The PDK used here is ASAP7 with modified .lib files: the timing, capacitance and power values were changed, while the .lef, .gds and wire RC files are unchanged. All results below are for the modified .lib, and differ from what the original PDK gives.

===== src/rtl/gpu_pkg.sv =====
// Shared GPU datapath defaults and the vector load unit FSM encoding.
package gpu_pkg;

  localparam int GPU_LANES      = 4;
  localparam int GPU_DATA_WIDTH = 32;
  localparam int GPU_NUM_VREGS  = 32;

  typedef enum logic [1:0] {
    VLU_IDLE  = 2'd0,
    VLU_LOAD  = 2'd1,
    VLU_WRITE = 2'd2
  } vlu_state_e;

endpackage


===== src/rtl/vector_load_unit.sv =====
// Strided vector load: issues one memory read per lane, gathers the in-order
// responses into a lane buffer, then writes the whole vector to a vreg.
module vector_load_unit
  import gpu_pkg::*;
#(
  parameter int LANES      = GPU_LANES,
  parameter int DATA_WIDTH = GPU_DATA_WIDTH,
  parameter int NUM_VREGS  = GPU_NUM_VREGS
) (
  input  logic                         clk,
  input  logic                         rst_n,

  input  logic                         cmd_valid,
  output logic                         cmd_ready,
  input  logic [$clog2(NUM_VREGS)-1:0] cmd_vreg_idx,
  input  logic [31:0]                  cmd_base_addr,
  input  logic [31:0]                  cmd_stride,

  output logic                         mem_req_valid,
  input  logic                         mem_req_ready,
  output logic [31:0]                  mem_req_addr,
  output logic                         mem_req_is_write,
  output logic [DATA_WIDTH-1:0]        mem_req_wdata,
  output logic [DATA_WIDTH/8-1:0]      mem_req_wstrb,

  input  logic                         mem_resp_valid,
  output logic                         mem_resp_ready,
  input  logic [DATA_WIDTH-1:0]        mem_resp_rdata,

  output logic                         vreg_wr_valid,
  input  logic                         vreg_wr_ready,
  output logic [$clog2(NUM_VREGS)-1:0] vreg_wr_idx,
  output logic [DATA_WIDTH-1:0]        vreg_wr_data [LANES],

  output logic                         busy,
  output logic                         done
);

  localparam int IDX_W = $clog2(NUM_VREGS);
  localparam int CNT_W = $clog2(LANES + 1);
  localparam logic [CNT_W-1:0] LANES_CNT = CNT_W'(LANES);
  localparam logic [CNT_W-1:0] LAST_CNT  = CNT_W'(LANES - 1);

  vlu_state_e       state_reg, state_next;
  logic [CNT_W-1:0] req_cnt_reg, req_cnt_next;
  logic [CNT_W-1:0] rsp_cnt_reg, rsp_cnt_next;
  logic [31:0]      addr_reg, addr_next;
  logic [31:0]      stride_reg, stride_next;
  logic [IDX_W-1:0] idx_reg, idx_next;
  logic             done_reg, done_next;

  logic cmd_fire;
  logic req_fire;
  logic rsp_fire;
  logic wr_fire;

  // Handshake-side outputs depend only on registered state, never on inputs.
  assign cmd_ready      = (state_reg == VLU_IDLE);
  assign busy           = (state_reg != VLU_IDLE);
  assign mem_req_valid  = (state_reg == VLU_LOAD) && (req_cnt_reg < LANES_CNT);
  assign mem_resp_ready = (state_reg == VLU_LOAD) && (rsp_cnt_reg < req_cnt_reg);
  assign vreg_wr_valid  = (state_reg == VLU_WRITE);

  assign cmd_fire = cmd_valid && cmd_ready;
  assign req_fire = mem_req_valid && mem_req_ready;
  assign rsp_fire = mem_resp_valid && mem_resp_ready;
  assign wr_fire  = vreg_wr_valid && vreg_wr_ready;

  // Address is kept as a running sum so it is stable while a request stalls.
  assign mem_req_addr     = addr_reg;
  assign mem_req_is_write = 1'b0;
  assign mem_req_wdata    = '0;
  assign mem_req_wstrb    = '0;

  assign vreg_wr_idx = idx_reg;
  assign done        = done_reg;

  always_comb begin
    state_next   = state_reg;
    req_cnt_next = req_cnt_reg;
    rsp_cnt_next = rsp_cnt_reg;
    addr_next    = addr_reg;
    stride_next  = stride_reg;
    idx_next     = idx_reg;
    done_next    = 1'b0;

    case (state_reg)
      VLU_IDLE: begin
        if (cmd_fire) begin
          idx_next     = cmd_vreg_idx;
          addr_next    = cmd_base_addr;
          stride_next  = cmd_stride;
          req_cnt_next = '0;
          rsp_cnt_next = '0;
          state_next   = VLU_LOAD;
        end
      end

      VLU_LOAD: begin
        if (req_fire) begin
          req_cnt_next = req_cnt_reg + 1'b1;
          addr_next    = addr_reg + stride_reg;
        end
        if (rsp_fire) begin
          rsp_cnt_next = rsp_cnt_reg + 1'b1;
          if (rsp_cnt_reg == LAST_CNT) begin
            state_next = VLU_WRITE;
          end
        end
      end

      VLU_WRITE: begin
        if (wr_fire) begin
          done_next  = 1'b1;
          state_next = VLU_IDLE;
        end
      end

      default: begin
        state_next = VLU_IDLE;
      end
    endcase
  end

  always_ff @(posedge clk) begin
    if (!rst_n) begin
      state_reg   <= VLU_IDLE;
      req_cnt_reg <= '0;
      rsp_cnt_reg <= '0;
      addr_reg    <= '0;
      stride_reg  <= '0;
      idx_reg     <= '0;
      done_reg    <= 1'b0;
    end else begin
      state_reg   <= state_next;
      req_cnt_reg <= req_cnt_next;
      rsp_cnt_reg <= rsp_cnt_next;
      addr_reg    <= addr_next;
      stride_reg  <= stride_next;
      idx_reg     <= idx_next;
      done_reg    <= done_next;
    end
  end

  // Lane buffer: responses arrive in request order, so rsp_cnt selects the lane.
  for (genvar gi = 0; gi < LANES; gi++) begin : g_lane
    logic [DATA_WIDTH-1:0] data_reg;

    always_ff @(posedge clk) begin
      if (!rst_n) begin
        data_reg <= '0;
      end else if (rsp_fire && (rsp_cnt_reg == CNT_W'(gi))) begin
        data_reg <= mem_resp_rdata;
      end
    end

    assign vreg_wr_data[gi] = data_reg;
  end

endmodule


===== config.mk =====
export PLATFORM = asap7
export DESIGN_NAME = vector_load_unit
export DESIGN_NICKNAME = d
export VERILOG_FILES = /design/src/rtl/gpu_pkg.sv /design/src/rtl/vector_load_unit.sv
export SDC_FILE = /design/constraint.sdc
export NUM_CORES = 1
export LEC_CHECK = 0
export BC_NLDM_LIB_FILES = /design/modified/asap7sc7p5t_AO_RVT_FF_nldm_211120.lib /design/modified/asap7sc7p5t_INVBUF_RVT_FF_nldm_220122.lib /design/modified/asap7sc7p5t_OA_RVT_FF_nldm_211120.lib /design/modified/asap7sc7p5t_SIMPLE_RVT_FF_nldm_211120.lib /design/modified/asap7sc7p5t_SEQ_RVT_FF_nldm_220123.lib
export BUFFER_PORTS_ARGS = -buffer_cell BUFx2_ASAP7_75t_R
export CORE_MARGIN = 2
export CORE_UTILIZATION = 50
export CORNER = BC
export CTS_BUF_LIST = BUFx16f_ASAP7_75t_R
export DETAILED_ROUTE_END_ITERATION = 12
export PLACE_DENSITY = 0.82
export SYNTH_ARGS = -nofsm -noshare
export SYNTH_HDL_FRONTEND = slang
export SYNTH_SLANG_ARGS = --single-unit

===== constraint.sdc =====
# times in ps, capacitances in fF
create_clock -name clk -period 360 [get_ports clk]
set_input_delay 72 -clock clk [delete_from_list [all_inputs] [get_ports clk]]
set_output_delay 72 -clock clk [all_outputs]
set_load 0.5 [all_outputs]

===== asap7_excerpts/config.mk =====
# From asap7/config.mk (excerpt)
# The design's config.mk overrides what is set with ?=.
export DONT_USE_CELLS          = *x1p*_ASAP7* *xp*_ASAP7*
export DONT_USE_CELLS          += SDF* ICG*
export IO_PLACER_H             ?= M4
export IO_PLACER_V             ?= M5
export MIN_ROUTING_LAYER       ?= M2
export MIN_CLK_ROUTING_LAYER   ?= M4
export MAX_ROUTING_LAYER       ?= M7

===== asap7_excerpts/tech.lef =====
# From asap7/lef/asap7_tech_1x_201209.lef (excerpt)
LAYER M2
  TYPE ROUTING ;
  DIRECTION HORIZONTAL ;
  WIDTH 0.018 ;
  PITCH 0.045 0.036 ;
END M2
LAYER M3
  TYPE ROUTING ;
  DIRECTION VERTICAL ;
  PITCH 0.036 ;
  WIDTH 0.018 ;
END M3
LAYER M4
  TYPE ROUTING ;
  DIRECTION HORIZONTAL ;
  PITCH 0.048 ;
  WIDTH 0.024 ;
END M4
LAYER M5
  TYPE ROUTING ;
  DIRECTION VERTICAL ;
  PITCH 0.048 ;
  WIDTH 0.024 ;
END M5
LAYER M6
  TYPE ROUTING ;
  DIRECTION HORIZONTAL ;
  PITCH 0.064 ;
  WIDTH 0.032 ;
END M6
LAYER M7
  TYPE ROUTING ;
  DIRECTION VERTICAL ;
  PITCH 0.064 ;
  WIDTH 0.032 ;
  TYPE ROUTING ;
  DIRECTION VERTICAL ;
END M7
# From asap7/lef/asap7sc7p5t_28_R_1x_220121a.lef (excerpt)
SITE asap7sc7p5t
  CLASS CORE ;
  SIZE 0.054 BY 0.270 ;
END asap7sc7p5t

===== asap7_excerpts/setRC.tcl =====
# From asap7/setRC.tcl (excerpt)
# kohm/um and fF/um, for estimates until the routed wires are extracted.
set_layer_rc -layer M2 -resistance 4.62311E-02 -capacitance 1.84542E-01
set_layer_rc -layer M3 -resistance 3.63251E-02 -capacitance 1.53955E-01
set_layer_rc -layer M4 -resistance 2.03083E-02 -capacitance 1.89434E-01
set_layer_rc -layer M5 -resistance 1.93005E-02 -capacitance 1.71593E-01
set_layer_rc -layer M6 -resistance 1.18619E-02 -capacitance 1.76146E-01
set_layer_rc -layer M7 -resistance 1.25311E-02 -capacitance 1.47030E-01
set_wire_rc -signal -resistance 3.23151E-02 -capacitance 1.73323E-01
set_wire_rc -clock -resistance 5.13971E-02 -capacitance 1.44549E-01

===== asap7_excerpts/modified/cells.lib =====
/* modified .lib (not the original values) */
/* Excerpt of the modified library that the flow read. It holds, for a selection of cell families,
   the type with the most instances after synthesis (run 1). Some cells of the worst setup path
   after layout (run 1) are included. Some of that path's arcs have their delay table, with only the
   index points near the path's slews and loads. Where several tables fit an arc's edges, the
   slowest sets its delay; tables that set no delay on this path are left out. The other tables are
   samples, cut to their first index points. All files have the units and conditions of the first.
   Everything else is left out. */
/* /design/modified/asap7sc7p5t_AO_RVT_FF_nldm_211120.lib (modified) */
library (asap7sc7p5t_AO_RVT_FF_nldm_211120) {
  delay_model : table_lookup;
  capacitive_load_unit (1,ff);
  leakage_power_unit : "1pW";
  time_unit : "1ps";
  voltage_unit : "1V";
  nom_voltage : 0.77;
  lu_table_template (delay_template_7x7_x1) {
    variable_1 : input_net_transition;
    variable_2 : total_output_net_capacitance;
  }
  cell (AO21x1_ASAP7_75t_R) {
    area : 0.08748;
    leakage_power () {
      value : 89.3965;
    }
    pin (Y) {
      direction : output;
      function : "(A1 * A2) + (B)";
    }
    pin (A1) {
      direction : input;
      capacitance : 0.651008;
    }
    pin (A2) {
      direction : input;
      capacitance : 0.665882;
    }
    pin (B) {
      direction : input;
      capacitance : 0.666186;
    }
  }
  cell (AO221x2_ASAP7_75t_R) {
    area : 0.16038;
    pin (Y) {
      direction : output;
      function : "(A1 * A2) + (B1 * B2) + (C)";
      timing () {
        related_pin : "B1";
        timing_sense : positive_unate;
        timing_type : combinational;
        when : "(A1 * !A2 * B2 * !C)";
        cell_rise (delay_template_7x7_x1) {
          index_1 ("20, 40, 80");
          index_2 ("2.88, 5.76");
          values ( \
            "28.1373, 32.981", \
            "33.2669, 38.1719", \
            "40.1896, 45.1921" \
          );
        }
      }
    }
    pin (A1) {
      direction : input;
      capacitance : 0.550141;
    }
    pin (A2) {
      direction : input;
      capacitance : 0.5139;
    }
    pin (B1) {
      direction : input;
      capacitance : 0.59916;
    }
    pin (B2) {
      direction : input;
      capacitance : 0.563988;
    }
    pin (C) {
      direction : input;
      capacitance : 0.560698;
    }
  }
}
/* /design/modified/asap7sc7p5t_INVBUF_RVT_FF_nldm_220122.lib (modified) */
library (asap7sc7p5t_INVBUF_RVT_FF_nldm_211120) {
  lu_table_template (delay_template_7x7_x1) {
    variable_1 : input_net_transition;
    variable_2 : total_output_net_capacitance;
  }
  cell (BUFx2_ASAP7_75t_R) {
    area : 0.0729;
    leakage_power () {
      value : 73.062;
    }
    pin (Y) {
      direction : output;
      function : "A";
      timing () {
        related_pin : "A";
        timing_sense : positive_unate;
        timing_type : combinational;
        cell_rise (delay_template_7x7_x1) {
          index_1 ("5, 10");
          index_2 ("1.44, 2.88, 5.76");
          values ( \
            "10.1381, 11.9652, 15.2051", \
            "11.3563, 13.1787, 16.4205" \
          );
        }
      }
    }
    pin (A) {
      direction : input;
      capacitance : 0.802088;
    }
  }
  cell (INVx1_ASAP7_75t_R) {
    area : 0.04374;
    leakage_power () {
      value : 28.7023;
    }
    pin (Y) {
      direction : output;
      function : "!A";
      timing () {
        related_pin : "A";
        timing_sense : negative_unate;
        timing_type : combinational;
        cell_rise (delay_template_7x7_x1) {
          index_1 ("20, 40, 80");
          index_2 ("2.88, 5.76");
          values ( \
            "16.878, 24.8618", \
            "22.5127, 32.139", \
            "30.3041, 43.2635" \
          );
        }
      }
    }
    pin (A) {
      direction : input;
      capacitance : 0.690553;
    }
  }
}
/* /design/modified/asap7sc7p5t_OA_RVT_FF_nldm_211120.lib (modified) */
library (asap7sc7p5t_OA_RVT_FF_nldm_211120) {
  lu_table_template (delay_template_7x7_x1) {
    variable_1 : input_net_transition;
    variable_2 : total_output_net_capacitance;
  }
  power_lut_template (power_template_7x7_x1) {
    variable_1 : input_transition_time;
    variable_2 : total_output_net_capacitance;
  }
  cell (OA211x2_ASAP7_75t_R) {
    area : 0.11664;
    leakage_power () {
      value : 114.265;
    }
    pin (Y) {
      direction : output;
      function : "(A1 * B * C) + (A2 * B * C)";
      internal_power () {
        related_pin : "C";
        when : "(!A1 * A2 * B)";
        rise_power (power_template_7x7_x1) {
          index_1 ("5, 10, 20");
          index_2 ("1.44, 2.88, 5.76");
          values ( \
            "0.312014, 0.32017, 0.332725", \
            "0.30912, 0.317001, 0.329663", \
            "0.305529, 0.312186, 0.316069" \
          );
        }
      }
    }
    pin (A1) {
      direction : input;
      capacitance : 0.698104;
    }
    pin (A2) {
      direction : input;
      capacitance : 0.735841;
    }
    pin (B) {
      direction : input;
      capacitance : 0.563752;
    }
    pin (C) {
      direction : input;
      capacitance : 0.576967;
    }
  }
  cell (OAI21x1_ASAP7_75t_R) {
    area : 0.11664;
    pin (Y) {
      direction : output;
      function : "(!A1 * !A2) + (!B)";
      timing () {
        related_pin : "A1";
        timing_sense : negative_unate;
        timing_type : combinational;
        cell_rise (delay_template_7x7_x1) {
          index_1 ("10, 20, 40");
          index_2 ("2.88, 5.76, 11.52");
          values ( \
            "13.4077, 20.0659, 33.4562", \
            "16.3413, 23.0538, 36.2946", \
            "21.116, 28.9662, 42.2657" \
          );
        }
      }
    }
    pin (A1) {
      direction : input;
      capacitance : 1.59858;
    }
    pin (A2) {
      direction : input;
      capacitance : 1.39181;
    }
    pin (B) {
      direction : input;
      capacitance : 1.77877;
    }
  }
}
/* /design/modified/asap7sc7p5t_SIMPLE_RVT_FF_nldm_211120.lib (modified) */
library (asap7sc7p5t_SIMPLE_RVT_FF_nldm_250407) {
  lu_table_template (delay_template_7x7) {
    variable_1 : input_net_transition;
    variable_2 : total_output_net_capacitance;
  }
  power_lut_template (power_template_7x7) {
    variable_1 : input_transition_time;
    variable_2 : total_output_net_capacitance;
  }
  cell (AND2x2_ASAP7_75t_R) {
    area : 0.08748;
    cell_leakage_power : 78.595;
    leakage_power () {
      value : 78.595;
    }
    pin (Y) {
      direction : output;
      function : "(A * B)";
    }
    pin (A) {
      direction : input;
      capacitance : 0.706909;
    }
    pin (B) {
      direction : input;
      capacitance : 0.721264;
    }
  }
  cell (AND5x2_ASAP7_75t_R) {
    area : 0.2916;
    pin (Y) {
      direction : output;
      function : "(A * B * C * D * E)";
      timing () {
        related_pin : "E";
        timing_sense : positive_unate;
        timing_type : combinational;
        cell_fall (delay_template_7x7) {
          index_1 ("5, 10");
          index_2 ("5.76, 11.52");
          values ( \
            "30.0882, 38.3686", \
            "31.966, 40.2655" \
          );
        }
      }
    }
    pin (A) {
      direction : input;
      capacitance : 1.35829;
    }
    pin (B) {
      direction : input;
      capacitance : 1.29825;
    }
    pin (C) {
      direction : input;
      capacitance : 1.33799;
    }
    pin (D) {
      direction : input;
      capacitance : 1.29636;
    }
    pin (E) {
      direction : input;
      capacitance : 1.28171;
    }
  }
  cell (MAJx2_ASAP7_75t_R) {
    area : 0.13122;
    cell_leakage_power : 108.554;
    leakage_power () {
      value : 108.554;
    }
    pin (Y) {
      direction : output;
      function : "(A * B) + (A * C) + (B * C)";
      timing () {
        related_pin : "C";
        timing_sense : positive_unate;
        timing_type : combinational;
        when : "(!A * B)";
        cell_fall (delay_template_7x7) {
          index_1 ("5, 10, 20, 40, 80");
          index_2 ("1.44, 2.88, 5.76");
          values ( \
            "20.0631, 22.6845, 27.0066", \
            "21.4577, 24.0768, 28.4047", \
            "23.9734, 26.5869, 30.9172", \
            "28.0316, 30.7147, 35.123", \
            "33.8775, 36.7114, 41.2466" \
          );
        }
      }
    }
    pin (A) {
      direction : input;
      capacitance : 0.765703;
    }
    pin (B) {
      direction : input;
      capacitance : 1.45081;
    }
    pin (C) {
      direction : input;
      capacitance : 1.24939;
    }
  }
  cell (NAND2x1_ASAP7_75t_R) {
    area : 0.08748;
    cell_leakage_power : 53.3066;
    leakage_power () {
      value : 53.3066;
    }
    pin (Y) {
      direction : output;
      function : "(!A) + (!B)";
      timing () {
        related_pin : "A";
        timing_sense : negative_unate;
        timing_type : combinational;
        cell_rise (delay_template_7x7) {
          index_1 ("5, 10");
          index_2 ("0.72, 1.44");
          values ( \
            "6.66925, 8.39119", \
            "8.07882, 9.81105" \
          );
        }
      }
      internal_power () {
        related_pin : "B";
        rise_power (power_template_7x7) {
          index_1 ("5, 10, 20");
          index_2 ("0.72, 1.44, 2.88");
          values ( \
            "0.225323, 0.246351, 0.265591", \
            "0.205508, 0.223752, 0.244972", \
            "0.198503, 0.209417, 0.224059" \
          );
        }
      }
    }
    pin (A) {
      direction : input;
      capacitance : 1.0574;
    }
    pin (B) {
      direction : input;
      capacitance : 1.05894;
    }
  }
  cell (NOR2x1_ASAP7_75t_R) {
    area : 0.08748;
    cell_leakage_power : 55.0475;
    leakage_power () {
      value : 55.0475;
    }
    pin (Y) {
      direction : output;
      function : "(!A * !B)";
      timing () {
        related_pin : "A";
        timing_sense : negative_unate;
        timing_type : combinational;
        cell_rise (delay_template_7x7) {
          index_1 ("5, 10, 20");
          index_2 ("0.72, 1.44");
          values ( \
            "5.01103, 6.40619", \
            "5.91112, 7.35081", \
            "7.07073, 8.78723" \
          );
        }
      }
    }
    pin (A) {
      direction : input;
      capacitance : 1.42717;
    }
    pin (B) {
      direction : input;
      capacitance : 1.44649;
    }
  }
  cell (OR2x2_ASAP7_75t_R) {
    area : 0.08748;
    cell_leakage_power : 81.1672;
    leakage_power () {
      value : 81.1672;
    }
    pin (Y) {
      direction : output;
      function : "(A) + (B)";
    }
    pin (A) {
      direction : input;
      capacitance : 0.72339;
    }
    pin (B) {
      direction : input;
      capacitance : 0.720773;
    }
  }
  cell (OR4x2_ASAP7_75t_R) {
    area : 0.11664;
    pin (Y) {
      direction : output;
      function : "(A) + (B) + (C) + (D)";
      timing () {
        related_pin : "A";
        timing_sense : positive_unate;
        timing_type : combinational;
        cell_fall (delay_template_7x7) {
          index_1 ("5, 10");
          index_2 ("1.44, 2.88, 5.76");
          values ( \
            "24.8416, 27.7627, 32.432", \
            "25.7625, 28.6793, 33.3463" \
          );
        }
      }
    }
    pin (A) {
      direction : input;
      capacitance : 0.827761;
    }
    pin (B) {
      direction : input;
      capacitance : 0.773602;
    }
    pin (C) {
      direction : input;
      capacitance : 0.770721;
    }
    pin (D) {
      direction : input;
      capacitance : 0.793441;
    }
  }
  cell (TIELOx1_ASAP7_75t_R) {
    area : 0.04374;
    cell_leakage_power : 1.11913;
    leakage_power () {
      value : 1.11913;
    }
    pin (L) {
      direction : output;
      function : "0";
    }
  }
  cell (XNOR2x2_ASAP7_75t_R) {
    area : 0.16038;
    pin (Y) {
      direction : output;
      function : "(A * B) + (!A * !B)";
      timing () {
        related_pin : "B";
        timing_sense : negative_unate;
        timing_type : combinational;
        when : "!A";
        cell_fall (delay_template_7x7) {
          index_1 ("20, 40");
          index_2 ("1.44, 2.88");
          values ( \
            "18.8159, 20.5777", \
            "20.613, 22.3587" \
          );
        }
      }
    }
    pin (A) {
      direction : input;
      capacitance : 1.41773;
    }
    pin (B) {
      direction : input;
      capacitance : 1.32879;
    }
  }
  cell (XOR2x2_ASAP7_75t_R) {
    area : 0.16038;
    cell_leakage_power : 182.955;
    leakage_power () {
      value : 182.955;
    }
    pin (Y) {
      direction : output;
      function : "(A * !B) + (!A * B)";
    }
    pin (A) {
      direction : input;
      capacitance : 1.30453;
    }
    pin (B) {
      direction : input;
      capacitance : 1.41708;
    }
  }
}
/* /design/modified/asap7sc7p5t_SEQ_RVT_FF_nldm_220123.lib (modified) */
library (asap7sc7p5t_SEQ_RVT_FF_nldm_220123) {
  lu_table_template (delay_template_7x7) {
    variable_1 : input_net_transition;
    variable_2 : total_output_net_capacitance;
  }
  power_lut_template (passive_power_template_7x1) {
    variable_1 : input_transition_time;
  }
  cell (DFFHQNx1_ASAP7_75t_R) {
    area : 0.2916;
    leakage_power () {
      value : 173.303;
    }
    pin (QN) {
      direction : output;
      function : "IQN";
      timing () {
        related_pin : "CLK";
        timing_sense : non_unate;
        timing_type : rising_edge;
        cell_fall (delay_template_7x7) {
          index_1 ("20, 40");
          index_2 ("2.88, 5.76, 11.52");
          values ( \
            "42.5986, 50.8401, 64.5978", \
            "46.2441, 54.4854, 68.2334" \
          );
        }
      }
    }
    pin (CLK) {
      direction : input;
      capacitance : 0.626412;
      internal_power () {
        when : "(!D * !QN)";
        fall_power (passive_power_template_7x1) {
          index_1 ("5, 10");
          values ( \
            "0.569352, 0.564756" \
          );
        }
      }
    }
    pin (D) {
      direction : input;
      capacitance : 0.74562;
    }
    ff (IQN,IQNN) {
      clocked_on : "CLK";
      next_state : "!D";
    }
  }
}

# results with the modified .lib
# Yosys cells after proc, flatten, opt, wreduce, memory -nomap -nowiden

Index checks and enable logic that the tools add are counted.

Output and inout bits: 208
Register bits: 206
Input port bits: 107
Logic and storage cells: 59

Reduce and logical (&&, ||, !) cells: 19
Equality and inequality tests: 10
Order comparisons: 2
Add/subtract/negate cells: 3
Muxes and demuxes: 14

Operators by type and width:

| cell                                                                    | number |
|---|---|
| 32-bit 2-to-1 mux                                                       | 2 |
| 32-bit case mux with 2 select lines                                     | 1 |
| 32-bit adder                                                            | 1 |
| 3-bit case mux with 2 select lines                                      | 2 |
| 1-bit logical AND                                                       | 10 |
| 3-bit 2-to-1 mux                                                        | 3 |
| 2-bit 2-to-1 mux                                                        | 4 |
| 3-bit by 1-bit adder with 3-bit output, second input constant           | 2 |
| 3-bit by 2-bit equality test with 1-bit output, second input constant   | 2 |
| 2-bit by 1-bit inequality test with 1-bit output, second input constant | 3 |
| 2-bit case mux with 3 select lines                                      | 1 |
| 3-bit AND reduction                                                     | 2 |
| 2-bit inequality test, second input constant                            | 2 |
| 2-bit AND reduction                                                     | 2 |
| 4-bit AND reduction                                                     | 1 |
| 2-bit nonzero test                                                      | 2 |
| 3-bit by 1-bit equality test with 1-bit output, second input constant   | 1 |
| 3-bit logical NOT                                                       | 1 |
| 3-bit < comparator                                                      | 1 |
| 3-bit < comparator, second input constant                               | 1 |
| 2-bit by 1-bit equality test with 1-bit output, second input constant   | 1 |
| 2-bit equality test, second input constant                              | 1 |
| 2-bit logical NOT                                                       | 1 |
| 1-bit 2-to-1 mux                                                        | 1 |

# Depth between registers and ports, before layout

Gate-level depths: netlist (run 1).

Word-level depth: 5
Depth in mapped cells: 11
Depth with buffers taken out: 10

# Worst setup path before layout (run 1)

No wires, ideal clock.

Path type: flip-flop to flip-flop
From: register addr_reg[1], in the netlist mem_req_addr[1]
To: register addr_reg[22], in the netlist mem_req_addr[22]
Arrival time: 275.2 ps
Clock period less this slack: 284.3 ps
Cell stages (with the launch flop): 11
Buffers on the path: 0
Slack: 75.7 ps
Path through: DFFHQNx1 -> INVx1 -> FAx1 -> MAJx2 -> MAJx2 -> OAI21x1 -> AO211x2 -> AO221x2 -> XNOR2x2 -> AND5x2 -> OR4x2

Longest elaborated chain between the ends: 3

RTL lines:

| what                                | RTL line                | source |
|---|---|---|
| start: declaration                  | vector_load_unit.sv:47  | `logic [31:0] addr_reg, addr_next;` |
| start signal: assignment            | vector_load_unit.sv:138 | `addr_reg <= addr_next;` |
| 32-bit adder                        | vector_load_unit.sv:102 | `addr_next = addr_reg + stride_reg;` |
| 32-bit 2-to-1 mux                   | vector_load_unit.sv:100 | `if (req_fire) begin` |
| 32-bit case mux with 2 select lines | vector_load_unit.sv:87  | `case (state_reg)` |

No other way between the ends. The select of a mux whose other input is x is not followed.
A chain may end at the register's enable or synchronous reset.

# Worst setup path in the final report (run 1)

Same ends and word-level chain as after synthesis.

# Cells and area after synthesis (run 1), for the excerpt's cell types

Cells by type:

| library cell                  | number | total area (um^2) |
|---|---|---|
| DFFHQNx1                      | 206    | 60.070 |
| INVx1                         | 199    | 8.704 |
| OA211x2                       | 191    | 22.278 |
| NAND2x1                       | 189    | 16.534 |
| BUFx2                         | 117    | 8.529 |
| AND2x2                        | 46     | 4.024 |
| OR2x2                         | 45     | 3.937 |
| AO21x1                        | 39     | 3.412 |
| MAJx2                         | 34     | 4.461 |
| XOR2x2                        | 33     | 5.293 |
| OAI21x1                       | 17     | 1.983 |
| NOR2x1                        | 17     | 1.487 |
| XNOR2x2                       | 12     | 1.925 |
| AND5x2                        | 2      | 0.583 |
| AO221x2                       | 2      | 0.321 |
| OR4x2                         | 1      | 0.117 |
| TIELOx1                       | 1      | 0.044 |
| types not in the excerpt (32) | 231    | 26.594 |
| total                         | 1382   | 170.294 |

# Cell delays on the worst setup path of the routed design (run 1)

Loads are pin plus wire capacitance. Wire resistance can move a delay away from a plain table lookup.

Path type: flip-flop to flip-flop
Clock arrival at the launching flip-flop: 46.0 ps

Arc by arc:

| library cell | arc       | edges        | wire delay to the input (ps) | slew at the input (ps) | fanout | load capacitance (fF) | arc delay (ps) | output arrival (ps) |
|---|---|---|---|---|---|---|---|---|
| DFFHQNx1     | CLK -> QN | rise -> fall | 0.0                          | 21.0                   | 4      | 3.68                  | 44.9           | 90.9 |
| INVx1        | A -> Y    | fall -> rise | 0.5                          | 27.5                   | 2      | 3.39                  | 20.4           | 111.7 |
| FAx1         | A -> CON  | rise -> fall | 0.2                          | 27.7                   | 2      | 2.75                  | 24.8           | 136.8 |
| MAJx2        | C -> Y    | fall -> fall | 0.2                          | 38.1                   | 1      | 1.37                  | 27.5           | 164.4 |
| MAJx2        | C -> Y    | fall -> fall | 0.1                          | 9.7                    | 3      | 5.38                  | 27.4           | 192.0 |
| OAI21x1      | A1 -> Y   | fall -> rise | 0.6                          | 20.7                   | 3      | 3.84                  | 18.6           | 211.1 |
| AO211x2      | A1 -> Y   | rise -> rise | 0.5                          | 27.2                   | 4      | 4.82                  | 32.1           | 243.7 |
| AO221x2      | B1 -> Y   | rise -> rise | 1.2                          | 20.9                   | 4      | 4.58                  | 31.1           | 275.9 |
| XNOR2x2      | B -> Y    | rise -> fall | 0.4                          | 20.8                   | 2      | 2.70                  | 20.4           | 296.7 |
| AND5x2       | E -> Y    | fall -> fall | 0.1                          | 8.5                    | 1      | 0.95                  | 24.4           | 321.2 |
| OR4x2        | A -> Y    | fall -> fall | 0.1                          | 9.9                    | 1      | 0.91                  | 24.6           | 345.9 |

Arrival time: 346.0 ps
Required time: 401.3 ps
Slack: 55.3 ps

# results with the modified .lib
==> flow_summary.yaml, run 1 <==
status:
  status: "completed"
die:
  initial_core_util_pct: 51.3
  die_width_um: 22.5
  io_pins: 315
  die_h_um: 22.5
  row_count: 67
  dieArea_um2: 504
  design.core.area_um2: 332
worst_setup_path:
  required_ps: 401
  r2r-start: "mem_req_addr[1]"
  cp_cell_sequence: "INVx1 > FAx1 > MAJx2 > MAJx2 > OAI21x1 > AO211x2 > AO221x2 > XNOR2x2 > AND5x2 > OR4x2"
  critPathSlowestCell: "DFFHQNx1"
  cp_max_fo: 4
  reg2reg_slack_ps: 55
  r2r-end: "mem_req_addr[22]"
  worstSetupPathType: "reg2reg"
  crit_top_cell: "MAJx2"
  max_stage_delay_ps: 45
  crit_arrival_ps: 346
  worstRegToRegCells: 10
  end_kind: "register"
  worst_setup_path_start_kind: "register"
  startpoint: "mem_req_addr[1]"
min_path:
  min_from: "cmd_stride[5]"
  whs_endpoint: "stride_reg[5]"
  hold-path-cell-count: 2
  hp-class: "in2reg"
global_route:
  grt_util_all_layers_pct: 10.1
  grt-ovfl-total: 0
  grt_pass1_vias: 12000
  grt_pass1_wl_um: 6660
  grt_max_degree: 83
cts:
  numCtsBuffers: 11
  root_buffer: "BUFx16f"
  cts_setup_buffers: 0
  numClockSinks: 206
  hold_buffers: 0
  cts_resized: 0
  clk_pin_slew_ps: 23
  cts.path.max_buffers: 3
  clkLatencyLatePin_ps: 47
  h-tree-depth: 1
  cts_tree: "done"
detailed_routing:
  vias_per_cell: 7.68
  drt_iter0_drc: 324
  wirelength_um: 4440
  num_vias: 13400
  ant_nets: 0
  wl_per_cell_um: 2.54
  first_pass_iters: 4
  drc: 0
sta:
  worstMarginPinSlew_ps: 152
  grt_setup_unrepaired: "no"
  post-route-period-util_pct: 84.6
  finalSetupViolations: 0
  holdWs_ps: 39.8
  layout_setup_ws_ps: 55.3
  tns_ps: 0
  hold_violations: 0
  maxSlewViolCount: 0
  finClkSkew_ps: 6.94
  period_needed_ps: 305
  fmax_mhz: 3280
  slew_headroom_pct: 52.4
finish:
  layout_commonest_cell: "BUFx2"
  multiInputGateArea_um2: 92.0
  layout_common_cells: "BUFx2, DFFHQNx1, INVx1, OA211x2, NAND2x1"
  seq_area_um2: 60.1
  drive_above_1_share_pct: 45.8
  fillers: 1651
  antenna_cells: 0
  fin_cells: 1744
  nets: 1714
  largest_register_ffs: 128
  area.growth.synth_to_final_pct: 13.6
place:
  placement.io_buffers: 277
  gp_congestion: 0.590
  hpwl_um: 3390
  dp.cells: 1727
  place_ws_ps: 59.9
yosys:
  synthFlopType: "DFFHQNx1"
  avgSynthCellArea_um2: 0.123
  yosysUniqueCellTypes: 49
  syn_inst: 1382
  synthArstFlopShare_pct: 0
  ys_ff_latch: 206
  yosys_warnings: 1
  yosysSeqAreaShare_pct: 35.3
  synth.cell_area_um2: 170
pwr:
  max-vdd-ir-drop_mv: 4.29
  finalPower_mw: 1.79
  p_per_area_nw_per_um2: 9260
  p_leak_nw: 126
flow_run:
  max-cap-violations: 0
[through the flow]
step / util [%] / cell area, um^2
after floorplan: - / 172
after global placement: 56.9 / 189
after detailed placement: 56.9 / 189
after CTS: 58.2 / 193
after global routing: 58.2 / 193
final: 58.2 / 193
[kinds of logic (layout without fill, tap and decap cells)]
group / count (synthesis) / count (layout) / share of synthesized area [%]
adder cells (fa/ha/maj): 35 / 35 / 2.74
other: 1 / 37 / 0.0257
XOR/XNOR: 46 / 46 / 4.34
AO/OA/AOI/OAI: 332 / 332 / 23.2
buffers and inverters: 326 / 518 / 10.7
flip-flops: 206 / 206 / 35.3
AND/OR/NAND/NOR: 436 / 436 / 23.7
[power by group]
group	internal [mW]	total [mW]	switching, mW
sequential	0.704	0.769	0.0649
clock	0.230	0.603	0.373
combinational	0.193	0.419	0.226
[cell type report]
| cell class | count | share of cell area, % |
|---|---|---|
| tap | 134 | 2.02 |
| sequential | 206 | 31.1 |
| timing repair buffer | 301 | 11.7 |
| clock inverter | 6 | 0.407 |
| clock buffer | 11 | 1.82 |
| tie | 37 | 0.837 |
| multi-input combinational | 849 | 47.6 |
| inverter | 200 | 4.53 |
[cells in the mapped netlist (3+ instances only)]
cell type,n,share of area [%]
DFFHQNx1,206,35
INVx1,199,5.1
OA211x2,191,13
NAND2x1,189,9.7
BUFx2,117,5.0
AND2x2,46,2.4
OR2x2,45,2.3
AO21x1,39,2.0
OR3x1,37,1.9
AND4x1,34,2.0
MAJx2,34,2.6
XOR2x2,33,3.1
OA21x2,30,1.8
AND3x1,24,1.2
OR4x1,20,1.2
NOR2x1,17,0.87
OAI21x1,17,1.2
AOI21x1,13,0.89
XNOR2x2,12,1.1
AOI211x1,9,0.92
BUFx3,6,0.31
NAND3x1,6,0.57
OAI22x1,6,0.51
AO211x2,5,0.68
OR5x1,5,0.34
AND5x1,4,0.27
AO221x1,4,0.34
AO31x2,3,0.41
BUFx6f,3,0.26
OA22x2,3,0.26
[critical path: cells and delay by family, from the launching register on]
family | cells | cell delay [ps]
buf+inv | 1 | 20
compound gates | 3 | 82
flops | 1 | 45
xor+xnor | 1 | 20
fa+ha+maj | 3 | 80
simple gates | 2 | 49
[metal layers]
layer | vias to the layer above | global-route usage (%) | wire [um]
M2 | 7069 | 21.2 | 1510
M1 | 5058 | - | -
M3 | 1017 | 20.2 | 2060
M6 | 0 | 0 | 0
M7 | - | 0 | 0
M5 | 2 | 3.17 | 262
M4 | 241 | 4.73 | 600
[worst max-delay path by stage]
stage,to,depth (start not counted)
2_1_floorplan,mem_req_addr[22],10
3_3_place_gp,mem_req_addr[22],10
3_5_place_dp,mem_req_addr[22],10
4_1_cts,mem_req_addr[22],10
5_1_grt,mem_req_addr[22],10
6_report,mem_req_addr[22],10
No activity file was read; power rests on OpenSTA's default activity.
==> run 2: changes to the inputs <==
--- a/config.mk
+++ b/config.mk
@@ -12,7 +12,7 @@
 export CORNER = BC
 export CTS_BUF_LIST = BUFx16f_ASAP7_75t_R
 export DETAILED_ROUTE_END_ITERATION = 12
-export PLACE_DENSITY = 0.82
+export PLACE_DENSITY = 0.85
 export SYNTH_ARGS = -nofsm -noshare
 export SYNTH_HDL_FRONTEND = slang
 export SYNTH_SLANG_ARGS = --single-unit
==> constraint.sdc (replaced) <==
# times in ps, capacitances in fF
create_clock -name clk -period 240 [get_ports clk]
set_input_delay 48 -clock clk [delete_from_list [all_inputs] [get_ports clk]]
set_output_delay 48 -clock clk [all_outputs]
set_load 0.5 [all_outputs]
# results with the modified .lib
==> run 2 against run 1 <==
The flow now finishes with violations (setup timing); worst hold slack lost 25 ps; total power grew 56%; flip-flop and latch count is the same; final cell count grew 7.9%; global-route usage grew 0.42 points; wire length grew 4.8%; sequential power grew 44%; design area grew 6.8%; maximum frequency grew 12%; largest power group unchanged.
==> flow_summary.yaml, run 2 (synthesized netlist as in run 1, its figures left out) <==
status:
  status: "finished, violations left"
  violations: "setup timing"
place:
  hpwl_um: 3620
  dp.cells: 1848
  placed_area_um2: 201
  placement.io_buffers: 277
  gp_congestion: 0.581
detailed_routing:
  wl_per_cell_um: 2.47
  wirelength_um: 4650
  vias_per_cell: 7.40
  first_pass_iters: 4
  ant_nets: 0
  drt_iter0_drc: 403
  num_vias: 13900
  drc: 0
cts:
  numCtsBuffers: 11
  clkLatencyLatePin_ps: 48
  cts.path.max_buffers: 3
  root_buffer: "BUFx16f"
  h-tree-depth: 1
  clk_pin_slew_ps: 22
  cts_tree: "done"
  numClockSinks: 206
sta:
  fmax_mhz: 3680
  maxSlewViolCount: 0
  finClkSkew_ps: 7.97
  layout_setup_ws_ps: -31.4
  grt_setup_unrepaired: "yes"
  holdWs_ps: 14.7
  worstMarginPinSlew_ps: 121
  post-route-period-util_pct: 113
  period_needed_ps: 271
  finalSetupViolations: 20
  slew_headroom_pct: 62.3
  hold_violations: 0
  tns_ps: -309
flow_run:
  max-cap-violations: 0
min_path:
  hp-class: "in2reg"
  min_from: "cmd_vreg_idx[1]"
die:
  die_h_um: 22.5
  design.core.area_um2: 332
  row_count: 67
  die_width_um: 22.5
  initial_core_util_pct: 51.3
  io_pins: 315
  dieArea_um2: 504
worst_setup_path:
  path_buf_inv: 0
  cp_max_fo: 4
  startpoint: "stride_reg[0]"
  critPathSlowestCell: "DFFHQNx1"
  worstSetupPathType: "reg2reg"
  r2r-start: "stride_reg[0]"
  worst_setup_path_start_kind: "register"
  critPathTopFamily: "compound AO/OA/AOI/OAI gates"
  crit_top_cell: "MAJx2"
  reg2reg_slack_ps: -31
  end_kind: "register"
  cp_cell_sequence: "NOR2x1 > FAx1 > MAJx2 > MAJx2 > OAI21x1 > AO211x2 > AO221x2 > AO21x2 > AOI221x1 > AND4x2"
  max_stage_delay_ps: 42
  crit_arrival_ps: 308
  required_ps: 276
finish:
  layout_commonest_cell: "BUFx2"
  drive_above_1_share_pct: 51.1
  fin_cells: 1882
  largest_register_ffs: 128
  area.growth.synth_to_final_pct: 21.2
  antenna_cells: 0
  final_cell_area_um2: 206
  layout_common_cells: "BUFx2, DFFHQNx1, INVx1, OA211x2, NAND2x1"
  nets: 1852
pwr:
  p_leak_nw: 139
  intPower_mw: 1.76
  power_frac_comb_pct: 28.3
  p_per_area_nw_per_um2: 13500
  p_sw_share_pct: 36.8
  p_seq_share_pct: 39.7
  switchingPower_mw: 1.03
  max-vdd-ir-drop_mv: 6.65
  p_clk_share_pct: 31.9
global_route:
  grt_util_all_layers_pct: 10.5
  grt-ovfl-total: 0
  grt_pass1_vias: 12800
  grt_pass1_wl_um: 6940
  grt_max_degree: 83
==> run 2: layout make-up <==
| class | count | area [um^2] |
|---|---|---|
| Tie cell | 37 | 1.62 |
| Clock buffer | 11 | 3.53 |
| Timing Repair Buffer | 439 | 35.5 |
| Clock inverter | 6 | 0.744 |
| Multi-Input combinational cell | 849 | 92.2 |
| Tap cell | 134 | 3.91 |
| Inverter | 200 | 8.81 |
| Sequential cell | 206 | 60.2 |
| Fill cell | 1610 | 126 |
==> run 2: worst paths after layout <==
kind / endpoint / cells after the start
max reg2reg: mem_req_addr[30] / 10
min: vreg_wr_idx[1] / 2
max: mem_req_addr[30] / 10
min reg2reg: mem_req_addr[6] / 2
==> run 2: timing repair <==
item / in CTS / in global routing
gates resized for setup: 4 / 4
setup endpoints to repair: 18 / 110
setup buffers: 11 / 6
hold buffers: 0 / 0
pin swaps: 37 / 27
==> run 2: routing by layer <==
metal / wire length (um) / vias to the layer above / track usage [%]
M2: 1540 / 7308 / 21.9
M1: - / 5334 / -
M5: 261 / 0 / 3.36
M3: 2210 / 1064 / 21.3
M4: 632 / 224 / 4.66
M7: 0 / - / 0
M6: 0 / 0 / 0
==> run 2: power groups by stage <==
stage | sequential (mW) | clock [mW] | combinational [mW]
4_1_cts | 1.11 | 0.894 | 0.781
3_5_place_dp | 1.14 | 0 | 0.770
2_1_floorplan | 1.16 | 0 | 0.545
5_1_grt | 1.11 | 0.927 | 0.817
6_report | 1.11 | 0.890 | 0.790
3_3_place_gp | 1.14 | 0 | 0.764
==> run 2: through the flow <==
| stage | power (mW) | setup WS [ps] | util [%] |
|---|---|---|---|
| after floorplan | 1.70 | -36.7 | - |
| after global placement | 1.91 | -37.1 | 60.4 |
| after detailed placement | 1.91 | -38.9 | 60.4 |
| after CTS | 2.79 | -31.0 | 62.0 |
| after global routing | 2.85 | -35.6 | 62.2 |
| final | 2.79 | -31.4 | 62.2 |
==> run 3: changes to the inputs <==
--- a/config.mk
+++ b/config.mk
@@ -13,6 +13,7 @@
 export CTS_BUF_LIST = BUFx16f_ASAP7_75t_R
 export DETAILED_ROUTE_END_ITERATION = 12
 export PLACE_DENSITY = 0.85
+export SKIP_LAST_GASP = 1
 export SYNTH_ARGS = -nofsm -noshare
 export SYNTH_HDL_FRONTEND = slang
 export SYNTH_SLANG_ARGS = --single-unit
==> constraint.sdc (replaced) <==
# times in ps, capacitances in fF
create_clock -name clk -period 240 [get_ports clk]
set_input_delay 48 -clock clk [delete_from_list [all_inputs] [get_ports clk]]
set_output_delay 48 -clock clk [all_outputs]
set_load 5 [all_outputs]
# results with the modified .lib
==> run 3 against run 2 <==
Final cell count is 0.32% higher; largest cell class unchanged; combinational power is 9.2% higher; the flow still finishes with violations (setup timing); largest power group unchanged; wire length is 0.28% higher; sequential share of layout area is 0.086 points lower.
==> flow_summary.yaml, run 3 (synthesized netlist as in run 1, its figures left out) <==
die:
  initial_core_util_pct: 51.3
  die_width_um: 22.5
  design.core.area_um2: 332
  row_count: 67
  io_pins: 315
  dieArea_um2: 504
  die_h_um: 22.5
pwr:
  max-vdd-ir-drop_mv: 5.96
  p_sw_share_pct: 38.3
  p_leak_nw: 139
  power_frac_comb_pct: 30.1
  switchingPower_mw: 1.10
  intPower_mw: 1.77
  p_clk_share_pct: 31.2
  p_per_area_nw_per_um2: 13900
  p_seq_share_pct: 38.7
worst_setup_path:
  cp_max_fo: 4
  reg2reg_slack_ps: -26
  required_ps: 276
  startpoint: "stride_reg[1]"
  r2r-end: "mem_req_addr[30]"
  worstRegToRegCells: 10
  crit_arrival_ps: 302
  end_kind: "register"
  worstSetupPathType: "reg2reg"
  worst_setup_path_start_kind: "register"
  r2r-start: "stride_reg[1]"
sta:
  grt_setup_unrepaired: "yes"
  finalSetupViolations: 17
  worstMarginPinSlew_ps: 80.1
  hold_violations: 0
  fmax_mhz: 3760
  post-route-period-util_pct: 111
  finClkSkew_ps: 5.86
  layout_setup_ws_ps: -26.0
  period_needed_ps: 266
  slew_headroom_pct: 75.0
  holdWs_ps: 16.3
  maxSlewViolCount: 0
  tns_ps: -214
finish:
  drive_above_1_share_pct: 51.3
  layout_common_cells: "BUFx2, DFFHQNx1, INVx1, OA211x2, NAND2x1"
  fillers: 1651
  largest_register_ffs: 128
  antenna_cells: 0
  final_cell_area_um2: 207
  nets: 1859
  layout_commonest_cell: "BUFx2"
  area.growth.synth_to_final_pct: 21.5
cts:
  clk_pin_slew_ps: 21
  numClockSinks: 206
  numCtsBuffers: 11
  root_buffer: "BUFx16f"
  clkLatencyLatePin_ps: 47
  cts.path.max_buffers: 3
  h-tree-depth: 1
  hold_buffers: 0
  cts_tree: "done"
detailed_routing:
  wirelength_m2_um: 1610
  wirelength_um: 4660
  wl_per_cell_um: 2.47
  wl_m4_um: 561
  ant_nets: 0
  vias_per_cell: 7.41
  num_vias: 14000
  m3_length_um: 2250
  drc: 0
  first_pass_iters: 4
  drt_iter0_drc: 280
min_path:
  whs_endpoint: "stride_reg[28]"
  min_from: "cmd_stride[28]"
  hold-path-cell-count: 2
  hp-class: "in2reg"
place:
  hpwl_um: 3650
  placed_area_um2: 201
  place_ws_ps: -40.4
  gp_congestion: 0.592
  placement.io_buffers: 277
global_route:
  grt_pass1_wl_um: 6960
  grt-ovfl-total: 0
  grt_max_degree: 50
  grt_util_all_layers_pct: 10.5
  grt_pass1_vias: 12700
flow_run:
  max-cap-violations: 0
status:
  violations: "setup timing"
  status: "finished, violations left"
-- run 3: timing repair --
action / CTS / global route
resized for setup: 3 / 3
pin swaps: 40 / 29
setup buffers: 8 / 9
setup endpoints to repair: 18 / 30
-- run 3: layout make-up --
type	count	area, um^2	share of cell area (%)
flip-flops and latches	206	60.2	29.1
repair buffers	446	35.9	17.4
inverters	200	8.84	4.27
tie cells	37	1.62	0.782
clock buffers	11	3.53	1.70
multi-input cells	849	92.3	44.6
well taps	134	3.91	1.89
clock inverters	5	0.714	0.345
-- run 3: worst max-delay path by stage --
stage	to	cells past startpoint
6_report	mem_req_addr[30]	10
3_3_place_gp	mem_req_addr[22]	10
5_1_grt	mem_req_addr[30]	10
4_1_cts	mem_req_addr[30]	10
2_1_floorplan	mem_req_addr[22]	10
3_5_place_dp	mem_req_addr[22]	10
-- run 3: worst max-delay path: stages, from the launching register on --
cell and delay (ps):
DFFHQNx1 40, INVx2 13, FAx1 23, MAJx2 27
MAJx2 27, OAI21x1 13, AO211x2 24, AO221x2 27
AOI211x1 16, AOI221x1 15, AND4x2 30
-- run 3: stage by stage --
stage,util (%),std cells,total power [mW]
3_5_place_dp,60.6,1857,1.99
5_1_grt,62.3,1888,2.94
3_3_place_gp,60.6,1857,1.98
6_report,62.3,1888,2.87
2_1_floorplan,-,1418,1.78
4_1_cts,62.1,1881,2.87
-- run 3: power by group through the flow --
stage               Sequential [mW]  Combinational [mW]  Clock, mW
global route                   1.11               0.890      0.934
detailed placement             1.14               0.847          0
floorplan                      1.16               0.616          0
global placement               1.14               0.839          0
finish                         1.11               0.863      0.894
CTS                            1.11               0.854      0.900
-- run 3: metal layers --
layer,GRT usage (%),part of all wire (%),vias to the layer above
M1,-,-,5348
M2,22.2,34,7400
M3,21.8,48,995
M4,4.12,12,238
M5,3.04,5.2,0
M6,0,0,0
M7,0,0,-
